### config.mk
export PLATFORM = asap7
export DESIGN_NAME = bmem_line_responder_flat
export DESIGN_NICKNAME = d
export VERILOG_FILES = /design/src/rtl/bmem_line_responder_pkg.sv /design/src/rtl/bmem_line_responder_if.sv /design/src/rtl/bmem_line_responder_beat_mux.sv /design/src/rtl/bmem_line_responder.sv /design/src/flat_wrapper.sv
export SDC_FILE = /design/constraint.sdc
export NUM_CORES = 1
export LEC_CHECK = 0
export BUFFER_PORTS_ARGS = -buffer_cell BUFx3_ASAP7_75t_R
export CAP_MARGIN = 20
export CORE_ASPECT_RATIO = 0.9
export CORE_MARGIN = 1.5
export CORE_UTILIZATION = 54
export CORNER = BC
export CTS_BUF_LIST = BUFx4_ASAP7_75t_R
export DETAILED_ROUTE_END_ITERATION = 16
export GPL_ROUTABILITY_DRIVEN = 0
export PLACE_DENSITY = 0.91
export SLEW_MARGIN = 20
export SYNTH_ARGS = -nofsm -noshare
export SYNTH_HDL_FRONTEND = slang
export SYNTH_SLANG_ARGS = --single-unit
### constraint.sdc
# times in ps, capacitances in fF
create_clock -name clk -period 210 [get_ports clk]
set_input_delay 21 -clock clk [delete_from_list [all_inputs] [get_ports clk]]
set_output_delay 21 -clock clk [all_outputs]
set_load 2 [all_outputs]
### src/rtl/bmem_line_responder_pkg.sv
// Shared definitions for the bmem line responder.
//   state_e    : responder FSM states
//   BEATS      : beats per cache line (4)
//   LINE_OFF   : byte-offset bits inside one line (5 -> 32-byte line)
//   align_line : clears the line-offset bits of a byte address
package bmem_line_pkg;

  localparam int BEATS      = 4;
  localparam int LINE_OFF   = 5;
  localparam int BEAT_IDX_W = 2;

  typedef enum logic [2:0] {
    IDLE     = 3'd0,
    WCOLLECT = 3'd1,
    WCOMMIT  = 3'd2,
    RFETCH   = 3'd3,
    RWAIT    = 3'd4,
    RSTREAM  = 3'd5
  } state_e;

  function automatic logic [31:0] align_line(input logic [31:0] addr);
    return {addr[31:LINE_OFF], {LINE_OFF{1'b0}}};
  endfunction

endpackage

### src/rtl/bmem_line_responder_if.sv
// Bus bundle between a bmem requester, the line responder and its
// backing store.
//
// Handshake rules:
//   bmem side  : a read request or write beat is accepted on a rising clk
//                edge where bmem_ready=1 and bmem_read/bmem_write is high.
//                Read beats are pushed with bmem_rvalid (no back-pressure);
//                bmem_rdata is zero whenever bmem_rvalid=0.
//   line side  : line_req (with line_we/line_addr/line_wdata) is held stable
//                until an edge where line_gnt=1. For reads, line_rdata is
//                taken on the edge where line_rvalid=1 (possibly the same
//                edge as line_gnt).
//
// Modports:
//   slave  : the responder
//   master : the requester plus backing store (testbench side)
interface bmem_line_responder_if #(
  parameter int BEAT_W = 64
);
  logic [31:0]         bmem_addr;
  logic                bmem_read;
  logic                bmem_write;
  logic [BEAT_W-1:0]   bmem_wdata;
  logic                bmem_ready;
  logic [31:0]         bmem_raddr;
  logic [BEAT_W-1:0]   bmem_rdata;
  logic                bmem_rvalid;

  logic                line_req;
  logic                line_we;
  logic [31:0]         line_addr;
  logic [4*BEAT_W-1:0] line_wdata;
  logic                line_gnt;
  logic                line_rvalid;
  logic [4*BEAT_W-1:0] line_rdata;

  modport slave (
    input  bmem_addr, bmem_read, bmem_write, bmem_wdata,
    output bmem_ready, bmem_raddr, bmem_rdata, bmem_rvalid,
    output line_req, line_we, line_addr, line_wdata,
    input  line_gnt, line_rvalid, line_rdata
  );

  modport master (
    output bmem_addr, bmem_read, bmem_write, bmem_wdata,
    input  bmem_ready, bmem_raddr, bmem_rdata, bmem_rvalid,
    input  line_req, line_we, line_addr, line_wdata,
    output line_gnt, line_rvalid, line_rdata
  );

endinterface

### src/rtl/bmem_line_responder_beat_mux.sv
// line_beat_mux: selects one BEAT_W slice out of a full line.
//   line     : BEATS*BEAT_W line, slot k = line[k*BEAT_W +: BEAT_W]
//   beat_idx : slot to select
//   beat     : selected slice
module line_beat_mux
  import bmem_line_pkg::*;
#(
  parameter int BEAT_W = 64
) (
  input  logic [BEATS*BEAT_W-1:0] line,
  input  logic [BEAT_IDX_W-1:0]   beat_idx,
  output logic [BEAT_W-1:0]       beat
);

  assign beat = line[int'(beat_idx)*BEAT_W +: BEAT_W];

endmodule

### src/rtl/bmem_line_responder.sv
// bmem_line_responder: converts 4-beat bmem bursts into whole-line
// backing-store transactions.
//   Writes: four beats (gaps allowed) are assembled into one line, then
//           committed with a single line_req/line_we request.
//   Reads : one read request fetches a line, which is streamed back as
//           four consecutive bmem_rvalid beats.
// Ports:
//   clk, rst_n : clock, asynchronous active-low reset
//   bus        : bmem_line_responder_if.slave (bmem and line channels)
//   dbg_state  : current FSM state, for observation only
// Configuration:
//   BMEM_LINE_RESPONDER_WRAP_EN defined   -> read beats critical-word-first,
//                                            starting at addr[4:3]
//   BMEM_LINE_RESPONDER_WRAP_EN undefined -> read beats in order 0,1,2,3
module bmem_line_responder
  import bmem_line_pkg::*;
#(
  parameter int BEAT_W = 64
) (
  input  logic                  clk,
  input  logic                  rst_n,
  bmem_line_responder_if.slave  bus,
  output state_e                dbg_state
);

  localparam int LINE_W = BEATS * BEAT_W;

  state_e                  state_q, state_d;
  logic [31:0]             addr_q;
  // One line buffer serves both write assembly and read capture; the two
  // uses never overlap.
  logic [LINE_W-1:0]       line_q;
  logic [BEAT_IDX_W-1:0]   cnt_q;
  logic [BEAT_IDX_W-1:0]   beat_q;
  logic [BEAT_IDX_W-1:0]   start_q;
  logic [BEAT_IDX_W-1:0]   beat_sel;
  logic [BEAT_W-1:0]       mux_beat;

  // State register
  always_ff @(posedge clk or negedge rst_n) begin
    if (!rst_n) begin
      state_q <= IDLE;
    end else begin
      state_q <= state_d;
    end
  end

  // Next state and control outputs
  always_comb begin
    state_d         = state_q;
    bus.bmem_ready  = 1'b0;
    bus.bmem_rvalid = 1'b0;
    bus.line_req    = 1'b0;
    bus.line_we     = 1'b0;
    case (state_q)
      IDLE: begin
        bus.bmem_ready = 1'b1;
        // Write wins over a simultaneous read; the read is dropped.
        if (bus.bmem_write) begin
          state_d = WCOLLECT;
        end else if (bus.bmem_read) begin
          state_d = RFETCH;
        end
      end
      WCOLLECT: begin
        bus.bmem_ready = 1'b1;
        if (bus.bmem_write && (cnt_q == 2'd3)) begin
          state_d = WCOMMIT;
        end
      end
      WCOMMIT: begin
        bus.line_req = 1'b1;
        bus.line_we  = 1'b1;
        if (bus.line_gnt) begin
          state_d = IDLE;
        end
      end
      RFETCH: begin
        bus.line_req = 1'b1;
        if (bus.line_gnt) begin
          // A store that answers in the grant cycle skips RWAIT.
          state_d = bus.line_rvalid ? RSTREAM : RWAIT;
        end
      end
      RWAIT: begin
        if (bus.line_rvalid) begin
          state_d = RSTREAM;
        end
      end
      RSTREAM: begin
        bus.bmem_rvalid = 1'b1;
        if (beat_q == 2'd3) begin
          state_d = IDLE;
        end
      end
      default: begin
        state_d = IDLE;
      end
    endcase
  end

  // Datapath: address latch, line buffer, beat counters
  always_ff @(posedge clk or negedge rst_n) begin
    if (!rst_n) begin
      addr_q  <= '0;
      line_q  <= '0;
      cnt_q   <= '0;
      beat_q  <= '0;
      start_q <= '0;
    end else begin
      case (state_q)
        IDLE: begin
          if (bus.bmem_write) begin
            addr_q               <= align_line(bus.bmem_addr);
            line_q[BEAT_W-1:0]   <= bus.bmem_wdata;
            cnt_q                <= 2'd1;
          end else if (bus.bmem_read) begin
            addr_q <= align_line(bus.bmem_addr);
            beat_q <= '0;
`ifdef BMEM_LINE_RESPONDER_WRAP_EN
            start_q <= bus.bmem_addr[4:3];
`else
            start_q <= '0;
`endif
          end
        end
        WCOLLECT: begin
          if (bus.bmem_write) begin
            line_q[int'(cnt_q)*BEAT_W +: BEAT_W] <= bus.bmem_wdata;
            cnt_q                                <= cnt_q + 2'd1;
          end
        end
        RFETCH: begin
          if (bus.line_gnt && bus.line_rvalid) begin
            line_q <= bus.line_rdata;
          end
        end
        RWAIT: begin
          if (bus.line_rvalid) begin
            line_q <= bus.line_rdata;
          end
        end
        RSTREAM: begin
          beat_q <= beat_q + 2'd1;
        end
        default: begin
        end
      endcase
    end
  end

  // Beat index wraps mod 4 from the start beat.
  assign beat_sel = start_q + beat_q;

  line_beat_mux #(
    .BEAT_W (BEAT_W)
  ) u_beat_mux (
    .line     (line_q),
    .beat_idx (beat_sel),
    .beat     (mux_beat)
  );

  assign bus.bmem_rdata = bus.bmem_rvalid ? mux_beat : '0;
  assign bus.bmem_raddr = bus.bmem_rvalid ? addr_q : 32'd0;
  assign bus.line_addr  = bus.line_req ? addr_q : 32'd0;
  assign bus.line_wdata = (state_q == WCOMMIT) ? line_q : '0;
  assign dbg_state      = state_q;

endmodule

### src/flat_wrapper.sv
// flat-port wrapper written by rule: the top's interface ports become plain ports
module bmem_line_responder_flat import bmem_line_pkg::*;
#(
  parameter int BEAT_W = 64
)
  (clk, rst_n, dbg_state, bus_bmem_addr, bus_bmem_read, bus_bmem_write, bus_bmem_wdata, bus_bmem_ready, bus_bmem_raddr, bus_bmem_rdata, bus_bmem_rvalid, bus_line_req, bus_line_we, bus_line_addr, bus_line_wdata, bus_line_gnt, bus_line_rvalid, bus_line_rdata);
  bmem_line_responder_if #(.BEAT_W(BEAT_W)) bus_i ();
  input  logic clk;
  input  logic rst_n;
  output state_e dbg_state;
  input wire logic [$bits(bus_i.bmem_addr)-1:0] bus_bmem_addr;
  input wire logic [$bits(bus_i.bmem_read)-1:0] bus_bmem_read;
  input wire logic [$bits(bus_i.bmem_write)-1:0] bus_bmem_write;
  input wire logic [$bits(bus_i.bmem_wdata)-1:0] bus_bmem_wdata;
  output wire logic [$bits(bus_i.bmem_ready)-1:0] bus_bmem_ready;
  output wire logic [$bits(bus_i.bmem_raddr)-1:0] bus_bmem_raddr;
  output wire logic [$bits(bus_i.bmem_rdata)-1:0] bus_bmem_rdata;
  output wire logic [$bits(bus_i.bmem_rvalid)-1:0] bus_bmem_rvalid;
  output wire logic [$bits(bus_i.line_req)-1:0] bus_line_req;
  output wire logic [$bits(bus_i.line_we)-1:0] bus_line_we;
  output wire logic [$bits(bus_i.line_addr)-1:0] bus_line_addr;
  output wire logic [$bits(bus_i.line_wdata)-1:0] bus_line_wdata;
  input wire logic [$bits(bus_i.line_gnt)-1:0] bus_line_gnt;
  input wire logic [$bits(bus_i.line_rvalid)-1:0] bus_line_rvalid;
  input wire logic [$bits(bus_i.line_rdata)-1:0] bus_line_rdata;
  assign bus_i.bmem_addr = bus_bmem_addr;
  assign bus_i.bmem_read = bus_bmem_read;
  assign bus_i.bmem_write = bus_bmem_write;
  assign bus_i.bmem_wdata = bus_bmem_wdata;
  assign bus_bmem_ready = bus_i.bmem_ready;
  assign bus_bmem_raddr = bus_i.bmem_raddr;
  assign bus_bmem_rdata = bus_i.bmem_rdata;
  assign bus_bmem_rvalid = bus_i.bmem_rvalid;
  assign bus_line_req = bus_i.line_req;
  assign bus_line_we = bus_i.line_we;
  assign bus_line_addr = bus_i.line_addr;
  assign bus_line_wdata = bus_i.line_wdata;
  assign bus_i.line_gnt = bus_line_gnt;
  assign bus_i.line_rvalid = bus_line_rvalid;
  assign bus_i.line_rdata = bus_line_rdata;
  bmem_line_responder #(.BEAT_W(BEAT_W)) u_core (.clk(clk), .rst_n(rst_n), .bus(bus_i), .dbg_state(dbg_state));
endmodule
==> results_dict.tcl, run 1 <==
set metrics [dict create \
    slew_headroom 0.356 \
    diodes 0 \
    fin_area_sq_um 496 \
    cts_tree "done" \
    dieArea_sq_um 673 \
    fin_cells 4611 \
    via_per_inst 9.15 \
    multiInputGateArea_sq_um 147 \
    syn_avg_cell_area_sq_um 0.144 \
    core-area_sq_um 521 \
    crit_required_ps 189 \
    fin_util 0.950 \
    vias 42200 \
    wl_per_cell_microns 4.15 \
    initial_utilization 0.545 \
    firstDrtPassIters 7 \
    ant_nets 0 \
    max_freq_mhz 3280 \
    clk_pin_slew_ps 18 \
    grt.total_usage 0.245 \
    maxSlewViolCount 0 \
    critPathLaunchType "flip-flop" \
    netlist_area_sq_um 284 \
    rsz0062_at_grt "yes" \
    skew_ps 7.68 \
    finalHoldViolCount 0 \
    regArea_sq_um 110 \
    drt_iter0_drc 1814 \
    grt_max_degree 52 \
    post-route-period-util 1.45 \
    end_kind "output pin" \
    dieHeight_microns 24.8 \
    drc_errors 0 \
    grt_pass1_vias 30800 \
    grt_overflow 0 \
    cts_sinks 290 \
    rr_startpoint "u_core.dbg_state[2]" \
    area_delta_synth_final_pct 74.4 \
    fillerInstances 834 \
    cts_buffer_depth 3 \
    io_pins 749 \
    dp_cells 3153 \
    port_buffers 733 \
    setup_ws_ps -94.6 \
    nets 4777 \
    arrival_ps 284 \
    power.leakage_nw 310 \
    die_w_microns 27.2 \
    htreeDepth 2 \
    clockRootBuffer "BUFx4" \
    grt_pass1_wl_mm 20.0 \
    tightest_slew_ps 206 \
    holdPathEnd "u_core.line_q[145]" \
    min_from "bus_bmem_wdata[17]" \
    ff2ff_setup_slack_ps -54 \
    status "finished, violations left" \
    fp-row-count 80 \
    numCtsBuffers 51 \
    wl_mm 19.1 \
    synth.distinct_cells 36 \
    ys_ff_latch 290 \
    drive_gt1_frac 0.653 \
    syn_inst 1975 \
    cap_viol_max_count 0 \
    cp_max_fo 11 \
    power_w 0.0210 \
    place.detailed.hpwl_mm 8.30 \
    failed_checks "setup timing" \
    timing.final.crit_period_ps 305 \
    p_per_area_nw_per_um2 42400 \
    yosysSeqAreaShare 0.387 \
    hp-class "in2reg" \
    r2r_end "u_core.line_q[21]" \
    finalSetupViolCount 666 \
    peakVddDrop_uv 18200 \
    r2r_cells 8 \
    min_path_cells 6 \
    critPathKind "reg2out" \
    insertion_delay_ps 82 \
    yosysWarnings 1 \
    dpl_cell_area_sq_um 369 \
]
## state kept, by name (all words and copies together) (netlist names)
signal,flops
u_core.addr_q,27
u_core.line_q,256
u_core.beat_q,2
u_core.dbg_state,3
u_core.cnt_q,2
## cell usage after synthesis
library cell  number  area (sq um)
AND2x4             1         0.146
OAI21x1            1         0.117
OR3x2              1         0.102
DFFASRHQNx1      290           110
NOR2x2             1         0.146
OR5x1              1         0.117
OR3x1             12          1.05
INVx2              3         0.175
BUFx4f            19          2.22
AND4x1             2         0.204
OAI22x1          193          28.1
AO22x2            60          8.75
BUFx2            151          11.0
AO21x1            30          2.62
BUFx3             24          2.10
NOR2x1           146          12.8
AND3x1             6         0.525
OA21x2            69          7.04
AO32x1            64          7.46
NAND2x1          138          12.1
INVx3              1        0.0729
NAND2x2            1         0.146
AO21x2             3         0.306
AND2x2           197          17.2
AO22x1             5         0.656
NOR3x1             1         0.160
INVx1            198          8.66
TIEHIx1            1        0.0437
OA211x2          131          15.3
TIELOx1            1        0.0437
AND4x2             1         0.117
AOI22x1          192          28.0
BUFx6f             4         0.583
OR2x2              4         0.350
BUFx12f           21          5.51
AOI21x1            2         0.233
## worst max-delay path by stage
stage	startpoint	end	depth (start not counted)
finish	u_core.dbg_state[2]	bus_line_wdata[235]	7
global route	u_core.dbg_state[2]	bus_line_wdata[235]	7
CTS	u_core.dbg_state[0]	bus_line_wdata[232]	8
detailed placement	u_core.dbg_state[1]	u_core.line_q[20]	7
global placement	u_core.dbg_state[1]	u_core.line_q[21]	7
floorplan	u_core.dbg_state[1]	bus_bmem_rdata[14]	7
## per-layer routing
layer,wire [microns],share of wire,track usage
M5,2640,0.14,0.128
M6,165,0.0086,0.00172
M3,8170,0.43,0.503
M4,4440,0.23,0.129
M7,144,0.0075,0.00133
M2,3580,0.19,0.447
## critical path, cell delays in order (launching register included)
cell and delay [ps]:
DFFASRHQNx1 56, INVx2 16, OR3x2 33, BUFx6f 19
INVx8 13, BUFx12f 16, AND2x2 20, BUFx3 14
## power breakdown
group	total, W	switching, W	internal, W
clock network	0.00178	0.00101	0.000771
registers	0.00489	0.00129	0.00360
logic	0.0144	0.00779	0.00657
## layout by cell type, fill, tap and decap left out, drive strengths merged, types with 65 or more instances in the layout
| cell | instances |
|---|---|
| BUF | 2376 |
| DFFASRHQN | 290 |
| TIEHI | 290 |
| INV | 223 |
| AND2 | 198 |
| OAI22 | 193 |
| AOI22 | 192 |
| NOR2 | 147 |
| NAND2 | 139 |
| OA211 | 131 |
| OA21 | 69 |
| AO22 | 65 |
## cell type report
type,instances,share of cell area
timing repair buffer,2310,0.410
multi-input combinational,1262,0.297
sequential,290,0.222
tie,300,0.0265
inverter,202,0.0182
clock buffer,66,0.0136
tap,160,0.00942
clock inverter,19,0.00227
timing repair inverter,2,0.000588
## stage by stage
| stage | hold WS [ps] | setup WS, ps | setup TNS [ps] |
|---|---|---|---|
| 6_report | 0.966 | -94.6 | -42438 |
| 5_1_grt | 0.0134 | -91.6 | -42601 |
| 4_1_cts | -36.6 | -69.3 | -28268 |
| 3_5_place_dp | 26.4 | -15.0 | -2250 |
| 3_3_place_gp | 25.4 | -12.5 | -1512 |
| 2_1_floorplan | 4.10 | 2.77 | 0 |
## repair_timing
| action | CTS | global route |
|---|---|---|
| setup endpoints to repair | 636 | 657 |
| hold buffers | 659 | 639 |
| hold endpoints to repair | 528 | 297 |
| setup buffers | 24 | 17 |
| gates cloned | 26 | 13 |
| pin swaps | 7 | 15 |
| gates resized for setup | 166 | 168 |
## cells by family after synthesis
group / after synthesis / synth area share
AO/OA/AOI/OAI: 750 / 0.347
other: 2 / 0.000308
flip-flops: 290 / 0.387
buffers and inverters: 421 / 0.107
AND/OR/NAND/NOR: 512 / 0.159
No activity file was read; power rests on OpenSTA's default activity.
==> run 2, diff against run 1 <==
- SETUP_SLACK_MARGIN: unset -> 10.0
==> results_dict.tcl, run 2 (synthesis gave the netlist of run 1 again) <==
set metrics [dict create \
    dp_cells 3121 \
    nets 4716 \
    wl_mm 18.1 \
    clk_pin_slew_ps 18 \
    critPathLaunchType "flip-flop" \
    via_per_inst 9.04 \
    grt_max_degree 61 \
    cap_viol_max_count 0 \
    post-route-period-util 1.41 \
    dpl_cell_area_sq_um 364 \
    vias 41100 \
    end_kind "output pin" \
    numCtsBuffers 49 \
    cts_buffer_depth 3 \
    p_per_area_nw_per_um2 41700 \
    drc_errors 0 \
    timing.final.crit_period_ps 297 \
    cts_tree "done" \
    failed_checks "setup timing" \
    insertion_delay_ps 77 \
    regMostFlops "u_core.line_q" \
    io_pins 749 \
    fillerInstances 923 \
    finalHoldViolCount 0 \
    max_freq_mhz 3370 \
    grt_pass1_vias 30000 \
    status "finished, violations left" \
    core-area_sq_um 521 \
    arrival_ps 276 \
    initial_utilization 0.545 \
    htreeDepth 2 \
    clockRootBuffer "BUFx4" \
    worstPathCellList "BUFx3 -> INVx3 -> OR3x2 -> BUFx6f -> INVx8 -> BUFx12f -> AND2x2 -> BUFx3" \
    firstDrtPassIters 5 \
    crit_top_cell "BUFx3" \
    area_delta_synth_final_pct 71.1 \
    rsz0062_at_grt "yes" \
    r2r_end "u_core.line_q[195]" \
    fp-row-count 80 \
    grt_overflow 0 \
    largest_reg_flops 256 \
    slew_headroom 0.360 \
    fin_cells 4549 \
    grt.total_usage 0.230 \
    peakVddDrop_uv 19000 \
    min_path_cells 6 \
    finalSetupViolCount 660 \
    critPathKind "reg2out" \
    skew_ps 3.66 \
    diodes 0 \
    ant_nets 0 \
    hp-class "in2reg" \
    final_cell_mix "BUFx2, BUFx3, DFFASRHQNx1, TIEHIx1, INVx1" \
    wl_per_cell_microns 3.97 \
    final_common_cell "BUFx2" \
    place.detailed.hpwl_mm 8.22 \
    r2r_cells 9 \
    dieHeight_microns 24.8 \
    pre_cts_slack_ps -18.8 \
    tightest_slew_ps 205 \
    slowest_stage "DFFASRHQNx1" \
    min_from "bus_line_rdata[36]" \
    drt_iter0_drc 1706 \
    power_w 0.0203 \
    ff2ff_setup_slack_ps -55 \
    port_buffers 733 \
    drive_gt1_frac 0.645 \
    die_w_microns 27.2 \
    crit_required_ps 189 \
    holdPathEnd "u_core.line_q[36]" \
    maxSlewViolCount 0 \
    cp_max_fo 20 \
    cts_sinks 290 \
    grt_pass1_wl_mm 18.9 \
    slowest_delay_ps 48 \
    fin_area_sq_um 486 \
    rr_startpoint "u_core.dbg_state[0]" \
    power.leakage_nw 297 \
    dieArea_sq_um 673 \
    setup_ws_ps -87.0 \
]
## run 2: changes by cell type in the layout (fill, tap and decap cells not counted), moves of 3 or more
cell,change
AND2x2,-22
BUFx12f,-21
AND2x4,+22
BUFx6f,-18
BUFx4,+8
NOR2x2,-13
BUFx4f,-3
NOR2x1,+13
INVx2,-9
BUFx2,-15
BUFx3,-5
## run 2: final cells by class
cell class	instances	area (sq um)	area share
clock buffer	72	7.35	0.0151
clock inverter	10	0.583	0.00120
inverter	202	9.13	0.0188
multi-input combinational	1262	148	0.304
sequential	290	110	0.226
tap	160	4.67	0.00960
tie	300	13.1	0.0270
timing repair buffer	2249	193	0.397
timing repair inverter	4	0.423	0.000870
## run 2: where the power goes
group	switching, W	internal [W]
logic	0.00749	0.00616
clock network	0.000936	0.000823
registers	0.00126	0.00360
total	0.00969	0.0106
## run 2: through the flow
| step | utilization | hold slack (ps) | setup TNS (ps) |
|---|---|---|---|
| final | 0.932 | 1.00 | -38930 |
| after CTS | 0.817 | -37.2 | -31692 |
| after floorplan | - | 4.10 | 0 |
| after global placement | 0.699 | 29.6 | -2981 |
| after detailed placement | 0.699 | 28.6 | -3853 |
| after global routing | 0.932 | 0.124 | -41079 |
## run 2: worst max-delay path by stage
stage	end	startpoint	cells after the start	slack (ps)
6_report	bus_line_wdata[235]	u_core.dbg_state[0]	8	-87
5_1_grt	bus_line_wdata[235]	u_core.dbg_state[0]	8	-89
4_1_cts	bus_bmem_rdata[44]	u_core.dbg_state[2]	6	-75
3_5_place_dp	u_core.line_q[197]	u_core.dbg_state[0]	7	-19
3_3_place_gp	u_core.line_q[201]	u_core.dbg_state[0]	7	-16
2_1_floorplan	u_core.line_q[127]	u_core.dbg_state[2]	7	7
## run 2: worst max-delay path: cells and delay by family, from the launching register on
kind                   cells  cell delay (ps)
and+or+nand+nor            2               51
DFF                        1               48
buffers and inverters      6               80
## run 2: routing by layer
layer	wire length [microns]	share of wire	up-vias	GRT usage
M6	143	0.0079	36	0.000635
M7	77	0.0043	-	0.00282
M1	-	-	11500	-
M5	2380	0.13	188	0.109
M4	4100	0.23	2507	0.116
M2	3470	0.19	18900	0.428
M3	7900	0.44	7968	0.477
## run 2: what timing repair did
action	4_1_cts	5_1_grt
gates resized for setup	97	238
cloned	11	21
setup endpoints to repair	646	665
setup buffers	17	14
hold buffers	647	636
hold endpoints to repair	566	283
pin swaps	1	32
==> run 3, diff against run 2 <==
- CTS_BUF_LIST: BUFx4_ASAP7_75t_R -> BUFx4_ASAP7_75t_R BUFx8_ASAP7_75t_R
==> results_dict.tcl, run 3 (synthesis gave the netlist of run 1 again) <==
set metrics [dict create \
    initial_utilization 0.545 \
    min_from "bus_line_rdata[160]" \
    rsz0062_at_grt "yes" \
    drt_iter0_drc 1308 \
    area_delta_synth_final_pct 64.5 \
    fin_util 0.896 \
    regMostFlops "u_core.line_q" \
    cts_buffer_depth 3 \
    failed_checks "setup timing" \
    place.detailed.hpwl_mm 8.22 \
    grt_pass1_vias 30200 \
    status "finished, violations left" \
    critPathTopFamily "buffers and inverters" \
    rr_startpoint "u_core.dbg_state[1]" \
    maxSlewViolCount 0 \
    timing.final.crit_period_ps 287 \
    slowest_stage "DFFASRHQNx1" \
    end_kind "output pin" \
    grt_overflow 0 \
    fillerInstances 1137 \
    numCtsBuffers 35 \
    critPathLaunchType "flip-flop" \
    final_common_cell "BUFx2" \
    cap_viol_max_count 0 \
    critPathKind "reg2out" \
    arrival_ps 266 \
    crit_required_ps 189 \
    hp-class "in2reg" \
    seqPwrFrac 0.238 \
    power.leakage_nw 291 \
    largest_reg_flops 256 \
    drive_gt1_frac 0.618 \
    ant_nets 0 \
    post-route-period-util 1.37 \
    grt.total_usage 0.238 \
    pwr-share-clk 0.094 \
    clk_pin_slew_ps 14 \
    tightest_slew_ps 192 \
    cp_max_fo 23 \
    wl_mm 17.2 \
    final_cell_mix "BUFx2, BUFx3, DFFASRHQNx1, TIEHIx1, BUFx6f" \
    drc_errors 0 \
    slew_headroom 0.401 \
    p_sw_frac 0.469 \
    setup_ws_ps -76.7 \
    via_per_inst 9.19 \
    worstPathCellList "BUFx3 -> INVx3 -> OR3x2 -> BUFx6f -> INVx5 -> BUFx12f -> AND2x4 -> BUFx3" \
    p_comb_frac 0.668 \
    p_per_area_nw_per_um2 43700 \
    diodes 0 \
    crit_path_start "u_core.dbg_state[0]" \
    io_pins 749 \
    dieArea_sq_um 673 \
    wl_per_cell_microns 4.11 \
    max_freq_mhz 3490 \
    clockRootBuffer "BUFx8" \
    core-area_sq_um 521 \
    port_buffers 733 \
    htreeDepth 2 \
    slowest_delay_ps 48 \
    skew_ps 4.00 \
    finalHoldViolCount 0 \
    dp_cells 3121 \
    die_w_microns 27.2 \
    p_sw_w 0.00957 \
    firstDrtPassIters 6 \
    fin_cells 4173 \
    dieHeight_microns 24.8 \
    cts_tree "done" \
    fp-row-count 80 \
    internal_power_w 0.0108 \
    nets 4352 \
    grt_max_degree 61 \
    cts_sinks 290 \
    insertion_delay_ps 65 \
    vias 38300 \
    peakVddDrop_uv 18500 \
    grt_pass1_wl_mm 19.5 \
    crit_buf_inv 6 \
    crit_top_cell "BUFx3" \
    finalSetupViolCount 661 \
]
-- run 3: cell count changes in the layout (fill, tap and decap cells not counted), moves of 5 or more --
cell / change
AND2x2: -38
AND2x4: +38
BUFx12f: +5
BUFx2: -345
BUFx3: -30
BUFx4: -64
BUFx4f: -7
BUFx6f: +28
BUFx8: +44
INVx2: -6
NOR2x1: -26
NOR2x2: +26
-- run 3: stage by stage --
step           TNS [ps]  cell area, sq um  worst slack [ps]  hold slack (ps)  power, W
6_report         -35310               467             -76.7             1.22    0.0204
5_1_grt          -36898               467             -77.3            -1.12    0.0204
3_3_place_gp      -2981               364             -16.2             29.6    0.0153
4_1_cts          -27110               434             -63.2            -24.2    0.0183
3_5_place_dp      -3853               364             -18.8             28.6    0.0155
2_1_floorplan         0               297              6.93             4.10    0.0127
-- run 3: layer usage --
| layer | GRT usage | up-vias | share of wire | routed length, microns |
|---|---|---|---|---|
| M3 | 0.484 | 7159 | 0.45 | 7730 |
| M6 | 0 | 43 | 0.0071 | 121 |
| M7 | 0.000830 | - | 0.0050 | 86 |
| M5 | 0.125 | 147 | 0.12 | 2070 |
| M2 | 0.444 | 18100 | 0.20 | 3440 |
| M4 | 0.121 | 2153 | 0.22 | 3720 |
| M1 | - | 10700 | - | - |
-- run 3: worst paths after layout --
kind,endpoint,slack [ps],cells past startpoint
hold / removal,u_core.line_q[160],1,5
setup / recovery,bus_line_wdata[207],-77,8
hold reg to reg,u_core.line_q[71],39,1
min in group asynchronous,u_core.line_q[252],9,5
setup reg to reg,u_core.line_q[183],-59,9
max in group asynchronous,u_core.line_q[50],113,6
-- run 3: worst min-delay path, stage by stage --
cell and delay [ps]:
BUFx2 11, BUFx3 12, BUFx2 14, OAI22x1 11, AOI22x1 9
-- run 3: area by class of cell --
| cell class | count | area [sq um] | share of cell area |
|---|---|---|---|
| Clock buffer | 53 | 8.62 | 0.0184 |
| Clock inverter | 3 | 0.175 | 0.000374 |
| Timing Repair inverter | 4 | 0.423 | 0.000905 |
| Timing Repair Buffer | 1899 | 170 | 0.363 |
| Sequential cell | 290 | 110 | 0.235 |
| Tie cell | 300 | 13.1 | 0.0281 |
| Tap cell | 160 | 4.67 | 0.00998 |
| Inverter | 202 | 9.07 | 0.0194 |
| Multi-Input combinational cell | 1262 | 151 | 0.324 |
-- run 3: timing repair --
item / 4_1_cts / 5_1_grt
setup endpoints to repair: 640 / 663
pin swaps: 2 / 18
gates resized for setup: 240 / 197
setup buffers: 21 / 7
gates cloned: 22 / 8
endpoints found under the hold margin: 357 / 234
hold buffers: 645 / 293
-- run 3: power by group through the flow --
stage               Clock (W)  Sequential [W]  Combinational, W
finish                0.00191         0.00486            0.0136
global route          0.00192         0.00484            0.0136
CTS                   0.00179         0.00460            0.0119
detailed placement          0         0.00464            0.0108
global placement            0         0.00461            0.0107
floorplan                   0         0.00449           0.00819
